===== src/rtl/pc_stall_ctrl.sv =====
// PC select and RAW-hazard stall controller: boots to RESET_PC, freezes fetch on EX/MEM
// hazards for a fixed number of cycles, otherwise steps/redirects the PC. Outputs are combinational.
module pc_stall_ctrl #(
   parameter logic [31:0] RESET_PC  = 32'h00000000,
   parameter int          EX_STALL  = 2,
   parameter int          MEM_STALL = 1
) (
   input  logic        clk,
   input  logic        rst,
   input  logic [31:0] cur_pc,
   input  logic        if_valid,
   input  logic [4:0]  id_rs,
   input  logic [4:0]  id_rt,
   input  logic        id_use_rs,
   input  logic        id_use_rt,
   input  logic        ex_wreg,
   input  logic        mem_wreg,
   input  logic [4:0]  ex_rd,
   input  logic [4:0]  mem_rd,
   input  logic        br_taken,
   input  logic [31:0] br_target,
   input  logic        jmp,
   input  logic [31:0] jmp_target,
   output logic [31:0] next_pc,
   output logic        pc_en,
   output logic        ifid_en,
   output logic        ifid_flush,
   output logic        idex_bubble,
   output logic [15:0] stall_count
);

   typedef enum logic [1:0] {BOOT, RUN, STALL} state_t;

   // A zero stall length is treated as one; lengths are expected to fit the 8-bit counter.
   localparam int          EX_N   = (EX_STALL  < 1) ? 1 : EX_STALL;
   localparam int          MEM_N  = (MEM_STALL < 1) ? 1 : MEM_STALL;
   localparam logic [7:0]  EX_LD  = 8'(EX_N - 1);
   localparam logic [7:0]  MEM_LD = 8'(MEM_N - 1);

   state_t     state, state_nx;
   logic [7:0] cnt, cnt_nx;
   logic       exh, memh, hz;
   logic [7:0] ld;

   assign exh  = ex_wreg && (ex_rd != 5'd0) &&
                 ((id_use_rs && (id_rs == ex_rd)) || (id_use_rt && (id_rt == ex_rd)));
   assign memh = mem_wreg && (mem_rd != 5'd0) &&
                 ((id_use_rs && (id_rs == mem_rd)) || (id_use_rt && (id_rt == mem_rd)));
   assign hz   = if_valid && (exh || memh);
   assign ld   = exh ? EX_LD : MEM_LD;

   always_comb begin
      state_nx    = state;
      cnt_nx      = cnt;
      next_pc     = cur_pc + 32'd4;
      pc_en       = 1'b1;
      ifid_en     = 1'b1;
      ifid_flush  = 1'b0;
      idex_bubble = 1'b0;
      case (state)
         BOOT: begin
            next_pc    = RESET_PC;
            ifid_flush = 1'b1;
            state_nx   = RUN;
         end
         RUN: begin
            if (hz) begin
               next_pc     = cur_pc;
               pc_en       = 1'b0;
               ifid_en     = 1'b0;
               idex_bubble = 1'b1;
               // The detecting cycle is the first frozen cycle; a 1-cycle stall needs no STALL state.
               if (ld != 8'd0) begin
                  state_nx = STALL;
                  cnt_nx   = ld;
               end
            end else if (jmp) begin
               next_pc    = jmp_target;
               ifid_flush = 1'b1;
            end else if (br_taken) begin
               next_pc    = br_target;
               ifid_flush = 1'b1;
            end
         end
         STALL: begin
            next_pc     = cur_pc;
            pc_en       = 1'b0;
            ifid_en     = 1'b0;
            idex_bubble = 1'b1;
            cnt_nx      = cnt - 8'd1;
            if (cnt <= 8'd1) state_nx = RUN;
         end
         default: state_nx = BOOT;
      endcase
   end

   always_ff @(posedge clk or posedge rst) begin
      if (rst) begin
         state       <= BOOT;
         cnt         <= 8'd0;
         stall_count <= 16'd0;
      end else begin
         state <= state_nx;
         cnt   <= cnt_nx;
         if (state != BOOT && !pc_en && stall_count != 16'hFFFF)
            stall_count <= stall_count + 16'd1;
      end
   end

endmodule


===== config.mk =====
export PLATFORM = ihp-sg13g2
export DESIGN_NAME = pc_stall_ctrl
export DESIGN_NICKNAME = d
export VERILOG_FILES = /design/src/rtl/pc_stall_ctrl.sv
export SDC_FILE = /design/constraint.sdc
export NUM_CORES = 1
export LEC_CHECK = 0
export BUFFER_PORTS_ARGS = -buffer_cell sg13g2_buf_1
export CORE_UTILIZATION = 53
export CTS_BUF_LIST = sg13g2_buf_2 sg13g2_buf_4 sg13g2_buf_8
export DETAILED_ROUTE_END_ITERATION = 12
export PLACE_DENSITY = 0.84
export SYNTH_ARGS = -nofsm -noshare
export SYNTH_HDL_FRONTEND = slang
export SYNTH_SLANG_ARGS = --single-unit

===== constraint.sdc =====
create_clock -name clk -period 1.65 [get_ports clk]
set_input_delay 0.0825 -clock clk [delete_from_list [all_inputs] [get_ports clk]]
set_output_delay 0.0825 -clock clk [all_outputs]
set_load 0.02 [all_outputs]

Word level (Yosys, flattened, before mapping) --
Index checks and enable logic that the tools add are counted.
Operators by class: add/sub/neg operators 3, magnitude comparators 1, equal/unequal tests 10, mux-type cells 20, reduce and logical (&&, ||, !) cells 23
Operators by type and width (count):
- 32-bit 2-to-1 mux | 3
- 32-bit case mux with 3 select lines | 1
- 32-bit by 3-bit adder with 32-bit output (second input constant) | 1
- 5-bit == test | 4
- 16-bit by 1-bit adder with 16-bit output (second input constant) | 1
- 8-bit 2-to-1 mux | 2
- 16-bit != test (second input constant) | 1
- 8-bit case mux with 2 select lines | 1
- 1-bit logical AND | 11
- 5-bit nonzero test | 2
- 8-bit by 1-bit <= comparator with 1-bit output (second input constant) | 1
- 8-bit nonzero test | 1
- 8-bit by 1-bit subtractor with 8-bit output (second input constant) | 1
- 1-bit 2-to-1 mux | 6
- 2-bit 2-to-1 mux | 3
- 2-bit != test (second input constant) | 3
- 1-bit case mux with 2 select lines | 3
- 2-bit case mux with 3 select lines | 1
- 3-bit AND reduction | 2
- 2-bit nonzero test | 2
- 1-bit logical OR | 3
- 2-bit by 1-bit == test with 1-bit output (second input constant) | 1
- 2-bit == test (second input constant) | 1
- 2-bit zero test | 1
- 1-bit zero test | 1
Storage, ports and cells: register bits after elaboration 26, output and inout bits 52, logic and storage cells 60

Depth between registers and ports, before layout --
Gate-level depths: netlist (run 1).
depth in word-level cells 11, mapped depth 12

Least setup slack after synthesis (run 1) --
Ideal clock, no wire load.
path type register to output, start register state[0], end output port next_pc[24], arrival 1406 ps, data required time 1567 ps, slack 162 ps, cell stages (with the launch flop) 13, path buffers 4, cells stage by stage dfrbpq_1 buf_2 nor2b_1 buf_2 nand2_1 nand2b_1 o21ai_1 nor2_1 inv_1 buf_4 buf_2 nand2_1 nand4_1
On the way: cells in the longest elaborated chain, start to end 2, elaborated cells between the ends (all ways) 4, those cells by class eq/ne (2); mux (1); reduce/logical (1)
Ends and longest elaborated chain:
- start, declared | RTL line 40 | state_t state, state_nx;
- start signal, assigned | RTL line 103 | state <= state_nx;
- 2-bit == test, or another cell as far along | RTL line 60 | case (state)
- 32-bit case mux with 3 select lines * | RTL line 60
- end, declared | RTL line 24 | output logic [31:0] next_pc,
Every way passes the cells marked *; elsewhere a longest branch is shown, timed or not.

Worst setup path in the final report (run 1) --
start input port ex_rd[1], end output port next_pc[24]
On the way: cells in the longest elaborated chain, start to end 8, elaborated cells between the ends (all ways) 12, those cells by class eq/ne (2); mux (2); reduce/logical (8)
Ends and longest elaborated chain:
- start, declared | RTL line 18 | input logic [4:0] ex_rd,
- 5-bit == test | RTL line 46 | ((id_use_rs && (id_rs == ex_rd)) || (id_use_rt && (id_rt == ex_rd)));
- 1-bit logical AND | RTL line 46
- 1-bit logical OR | RTL line 46
- 1-bit logical AND * | RTL line 45 | assign exh = ex_wreg && (ex_rd != 5'd0) &&
- 1-bit logical OR * | RTL line 49 | assign hz = if_valid && (exh || memh);
- 1-bit logical AND * | RTL line 49
- 32-bit 2-to-1 mux * | RTL line 67 | if (hz) begin
- 32-bit case mux with 3 select lines * | RTL line 60
Marked as above.

==> results of run 1 <==
-- worst min-delay path, stage by stage --
cell and delay [ns]:
buf_1 0.07, nand2_2 0.04, nor3_2 0.05, or2_1 0.10
-- sequential cells by signal, summed over array words and instances, names as in the netlist --
name / cells
cnt: 8
stall_count: 16
state: 2
-- cells in the final DEF, fill, tap and decap left out, drive strengths merged --
cell,instances
o21ai,66
inv,33
a221oi,7
nand3b,7
a21oi,42
nor2b,5
xnor2,14
nor3,24
and2,21
nor4,15
or2,5
nand3,41
buf,277
a22oi,38
nor2,38
and4,9
or4,3
or3,3
nand4,14
and3,10
dfrbpq,26
nand2,56
nand2b,17
a21o,9
xor2,22
mux2,13
-- worst paths after layout --
| path | cells after the start | slack (ns) | endpoint | start |
|---|---|---|---|---|
| worst max-delay path | 12 | 0.05 | next_pc[24] | ex_rd[1] |
| worst max register to register | 6 | 0.13 | stall_count[11]$_DFFE_PP0P_ | stall_count[0]$_DFFE_PP0P_ |
| min in group asynchronous | 2 | 0.25 | stall_count[6]$_DFFE_PP0P_ | rst |
| worst min register to register | 1 | 0.30 | stall_count[2]$_DFFE_PP0P_ | stall_count[2]$_DFFE_PP0P_ |
| worst min-delay path | 4 | 0.19 | state[1]$_DFFE_PP0P_ | if_valid |
| max in group asynchronous | 3 | 1.12 | stall_count[14]$_DFFE_PP0P_ | rst |
-- metal layers --
metal   global-route usage, %  share of wire, %  wire length (um)
Metal2                   30.5                49             10100
Metal3                   18.3                44              9110
Metal4                  0.709               6.4              1320
Metal5                      0            0.0049                 1
-- through the flow --
stage,instances,instance area [um^2]
final,815,8500
after global routing,815,8500
after CTS,798,8280
after detailed placement,791,8190
after global placement,791,8190
after floorplan,591,6850
-- final cells by class --
class	instances	area share (%)
clock buffer	5	0.854
inverter	31	2.01
clock inverter	2	0.128
multi-input combinational	479	57.8
timing repair buffer	272	24.2
sequential	26	15.0
-- timing repair --
| item | CTS | global route |
|---|---|---|
| endpoints found under the setup margin | 14 | 31 |
| pin swaps | 0 | 7 |
| gates resized for setup | 2 | 20 |
| setup buffers | 0 | 17 |
-- power groups by stage --
stage	clock network (W)	registers, W	logic [W]
5_1_grt	0.000279	0.000895	0.000632
6_report	0.000253	0.000892	0.000578
3_3_place_gp	0	0.000899	0.000541
4_1_cts	0.000255	0.000893	0.000561
2_1_floorplan	0	0.000910	0.000333
3_5_place_dp	0	0.000904	0.000558
-- cell families (layout without fill, tap and decap cells) --
family                 count (synthesis)  count (layout)  synth area share [%]
AO/OA/AOI/OAI                        162             162                  23.5
XOR/XNOR                              36              36                  7.62
buffers and inverters                 86             310                  10.6
flip-flops                            26              26                  18.6
multiplexers                          13              13                  3.44
AND/OR/NAND/NOR                      268             268                  36.3
==> flow_summary.json, run 1 <==
{
  "status": "complete, no violations",
  "worstPathRequired_ns": 1.57,
  "grt_max_degree": 9,
  "wire_per_inst_um": 25.2,
  "syn_area_per_cell_um2": 11.6,
  "cp-start-kind": "primary input",
  "fin_tns_setup_ns": 0,
  "endpoint_kind": "output pin",
  "rsz0062_at_grt": "yes",
  "place_congestion": 0.615,
  "vias_per_cell": 6.40,
  "syn_area_um2": 6850,
  "crit_family": "buffers and inverters",
  "num_rows": 29,
  "cts_sinks": 26,
  "fin_util_pct": 68.4,
  "floorplan.initialDensity_pct": 55.2,
  "grt_pass1_wl_um": 31400,
  "path_cells": "buf_1 > xor2_1 > nor4_1 > a22oi_1 > nor3_1 > buf_2 > nor3_1 > buf_8 > buf_2 > o21ai_1 > nand4_1 > buf_1",
  "ios": 177,
  "drv_cap": 0,
  "synthTopCellsByCount": "66 x o21ai_1, 56 x nand2_1, 42 x a21oi_1, 41 x nand3_1",
  "synth_top_cell_area_share_pct": 18.6,
  "p_comb_share_pct": 33.6,
  "htree_levels": 2,
  "tightest_slew_ns": 0.326,
  "cts_tree": "done",
  "drt-pass1-iter-count": 5,
  "p_seq_share_pct": 51.8,
  "grt-ovfl-total": 0,
  "crit_arrival_ns": 1.51,
  "crit_path_top_delay_cell": "nor4_1",
  "nFillCells": 698,
  "die_h_um": 149,
  "cts_root_buffer": "buf_4",
  "critical_path_buf_inv_count": 5,
  "totalWireLength_um": 20500,
  "post-route-min-period_ns": 1.60,
  "synthCells": 591,
  "synth_seq_cells": 26,
  "power_density_nw_per_um2": 203,
  "clockPowerShare_pct": 14.7,
  "hpwl_um": 17400,
  "holdBufCountCts": 0,
  "drtAntennaViolNets": 0,
  "seq_area_um2": 1270,
  "drc_errors": 0,
  "p_sw_share_pct": 29.4,
  "clock_latency_ns": 0.20,
  "cp_max_fo": 7,
  "clk_pin_slew_ns": 0.05,
  "area_growth_pct": 24.0,
  "synthFlopType": "dfrbpq_1",
  "synth_cell_type_count": 32,
  "slew_headroom_pct": 87.0,
  "num_vias": 5218,
  "fin_crit_sh_pct": 96.7,
  "skew_ns": 0.00274,
  "synth_top_area_cell": "dfrbpq_1",
  "grt_pass1_vias": 5002,
  "p_int_w": 0.00122,
  "fmax_ghz": 0.627,
  "synth-seq-area-share_pct": 18.6,
  "cpPeakStageDelay_ns": 0.21,
  "dieArea_um2": 22100,
  "drive_above_1_share_pct": 5.03,
  "layout.nets": 940,
  "place_ws_ns": -0.0621,
  "die_w_um": 149,
  "slew_violations": 0,
  "cts.path.max_buffers": 2,
  "hold_path_class": "primary input to register",
  "p_total_w": 0.00172,
  "drt_iter0_markers": 435,
  "synth_fp_nets": 716,
  "holdWs_ns": 0.185,
  "ir_drop_mv": 4.58,
  "numCtsBuffers": 5,
  "port_buffers": 176,
  "drv_fanout": 0,
  "multi_input_area_um2": 4910,
  "yosysWarnings": 1,
  "antenna_found_initial": 0,
  "hold_viol_final": 0,
  "tap_cells": 0,
  "synth_most_common_cell": "o21ai_1",
  "critPathKind": "primary input to output pin",
  "yosys-top-cells-area": "dfrbpq_1 19%, o21ai_1 8.7%, a22oi_1 6.0%",
  "worst_slack_ns": 0.0544,
  "core_area_um2": 12400,
  "diodes": 0,
  "grtUsageTotal_pct": 12.0,
  "finalSetupViolations": 0,
  "p_leak_nw": 278,
  "power_switching_w": 0.000506
}
(Power assumes the default switching activity.)
==> run 2, diff against run 1 <==
--- a/config.mk
+++ b/config.mk
@@ -6,10 +6,10 @@
 export NUM_CORES = 1
 export LEC_CHECK = 0
 export BUFFER_PORTS_ARGS = -buffer_cell sg13g2_buf_1
-export CORE_UTILIZATION = 53
+export CORE_UTILIZATION = 25
 export CTS_BUF_LIST = sg13g2_buf_2 sg13g2_buf_4 sg13g2_buf_8
 export DETAILED_ROUTE_END_ITERATION = 12
-export PLACE_DENSITY = 0.84
+export PLACE_DENSITY = 0.45
 export SYNTH_ARGS = -nofsm -noshare
 export SYNTH_HDL_FRONTEND = slang
 export SYNTH_SLANG_ARGS = --single-unit
==> run 2 against run 1 <==
Sequential cell count is the same. Largest power group unchanged. Routed wire length grew 9.5%. Total power grew 8.1%. Cell area grew 0.53%. Cell count shrank 0.25%. Worst hold slack gained 0.065 ns. Critical endpoint is now next_pc[19]. Combinational power grew 2%. Core utilization shrank 37 points.
==> flow_summary.json, run 2 (synthesis results as in run 1) <==
{
  "wl_metal2_um": 10900,
  "htree_levels": 2,
  "endpoint_kind": "output pin",
  "post-place-cells": 802,
  "numCtsBuffers": 5,
  "dieArea_um2": 40200,
  "cts_tree": "done",
  "drc_errors": 0,
  "rsz0062_at_grt": "no",
  "drv_fanout": 0,
  "worstPathRequired_ns": 1.57,
  "hold_path_class": "primary input to register",
  "drive_above_1_share_pct": 5.17,
  "p_int_w": 0.00133,
  "num_rows": 43,
  "antenna_found_initial": 0,
  "grtUsageTotal_pct": 7.23,
  "power_switching_w": 0.000528,
  "cp_max_fo": 8,
  "layout_common_cells": "246 x buf_1, 66 x o21ai_1, 56 x nand2_1",
  "fin_crit_sh_pct": 95.4,
  "path_common_cell": "buf_1",
  "slew_violations": 0,
  "finalInstanceArea_um2": 8540,
  "clock_latency_ns": 0.14,
  "grt-ovfl-total": 0,
  "p_leak_nw": 1150,
  "core_area_um2": 26800,
  "grt_pass1_wl_um": 34100,
  "drtAntennaViolNets": 0,
  "largestRegisters": "stall_count (16), cnt (8), state (2)",
  "wire_per_inst_um": 27.7,
  "slew_headroom_pct": 87.1,
  "clk_pin_slew_ns": 0.03,
  "die_w_um": 201,
  "layout.nets": 938,
  "tightest_slew_ns": 0.323,
  "p_comb_share_pct": 31.5,
  "p_seq_share_pct": 48.0,
  "fmax_ghz": 0.635,
  "critPathKind": "primary input to output pin",
  "path_cells": "buf_1 > xor2_1 > nor4_2 > a22oi_1 > nor3_2 > buf_4 > nor3_1 > buf_8 > buf_1 > o21ai_1 > nand3_1 > buf_1",
  "die_h_um": 201,
  "port_buffers": 176,
  "fin_util_pct": 31.8,
  "cts.path.max_buffers": 2,
  "status": "complete, no violations",
  "worst_slack_ns": 0.0754,
  "p_sw_share_pct": 28.3,
  "totalWireLength_um": 22500,
  "area_growth_pct": 24.6,
  "power_density_nw_per_um2": 218,
  "ios": 177,
  "tap_cells": 0,
  "hold_viol_final": 0,
  "stdcell_count": 813,
  "layout_commonest_cell": "buf_1",
  "drt_iter0_markers": 215,
  "post_dp_cell_area_um2": 8300,
  "fin_tns_setup_ns": 0,
  "num_vias": 4831,
  "crit_family": "buffers and inverters",
  "clockPowerShare_pct": 20.5,
  "drt-pass1-iter-count": 4,
  "holdBufCountCts": 0,
  "grt_max_degree": 9,
  "cp-start-kind": "primary input",
  "drv_cap": 0,
  "post-route-min-period_ns": 1.57,
  "finalSetupViolations": 0,
  "place_ws_ns": -0.00733,
  "cts_root_buffer": "buf_8",
  "cpPeakStageDelay_ns": 0.18,
  "vias_per_cell": 5.94,
  "skew_ns": 0.00172,
  "wl_metal3_um": 11400,
  "grt_pass1_vias": 5185,
  "crit_arrival_ns": 1.49,
  "largest_reg_flops": 16,
  "ir_drop_mv": 2.79,
  "critical_path_buf_inv_count": 5,
  "diodes": 0,
  "dr_wl_metal4_um": 233,
  "hpwl_um": 19400,
  "largest_register": "stall_count",
  "place_congestion": 0.576,
  "crit_path_top_delay_cell": "nor4_2",
  "floorplan.initialDensity_pct": 25.5,
  "cts_sinks": 26
}
==> run 2: cell count changes in the layout (fill, tap and decap cells not counted), sizes merged <==
cell	previous run	this run
buf	277	275
==> run 2: worst paths after layout <==
check / startpoint / end / slack, ns / cells past startpoint
max: ex_rd[4] / next_pc[19] / 0.08 / 12
min: if_valid / state[1]$_DFFE_PP0P_ / 0.25 / 4
max reg2reg: stall_count[0]$_DFFE_PP0P_ / stall_count[11]$_DFFE_PP0P_ / 0.20 / 6
min reg2reg: stall_count[2]$_DFFE_PP0P_ / stall_count[2]$_DFFE_PP0P_ / 0.29 / 1
max in group asynchronous: rst / cnt[4]$_DFFE_PP0P_ / 0.95 / 4
min in group asynchronous: rst / stall_count[11]$_DFFE_PP0P_ / 0.28 / 2
==> run 2: layout make-up <==
class / instances / area, um^2
clock buffers: 5 / 118
clock inverters: 2 / 10.9
fillers: 1947 / 18300
inverters: 31 / 169
multi-input cells: 479 / 4900
flip-flops and latches: 26 / 1270
repair buffers: 270 / 2070
==> run 2: layer usage <==
layer / GRT usage (%) / share of wire, %
Metal5: 0 / 0.067
Metal4: 0 / 1.0
Metal3: 13.1 / 51
Metal2: 16.1 / 48
==> run 2: timing repair <==
item / in CTS / in global routing
gates resized for setup: 1 / 24
setup endpoints to repair: 3 / 33
cloned: 0 / 0
setup buffers: 0 / 4
pin swaps: 0 / 7
==> run 2: worst min-delay path, cell delays in order <==
cell and delay (ns):
buf_1 0.07, nand2_1 0.06, nor3_2 0.05, or2_1 0.10
==> run 2: power by group through the flow <==
stage / Combinational, W / Sequential [W] / Clock [W]
3_5_place_dp: 0.000580 / 0.000903 / 0
2_1_floorplan: 0.000333 / 0.000910 / 0
5_1_grt: 0.000650 / 0.000899 / 0.000414
6_report: 0.000587 / 0.000894 / 0.000382
3_3_place_gp: 0.000573 / 0.000901 / 0
4_1_cts: 0.000583 / 0.000896 / 0.000394
==> run 2: per-stage QoR <==
| step | power [W] | hold slack (ns) |
|---|---|---|
| finish | 0.00186 | 0.251 |
| global route | 0.00196 | 0.266 |
| CTS | 0.00187 | 0.241 |
| detailed placement | 0.00148 | 0.278 |
| global placement | 0.00147 | 0.283 |
| floorplan | 0.00124 | 0.282 |
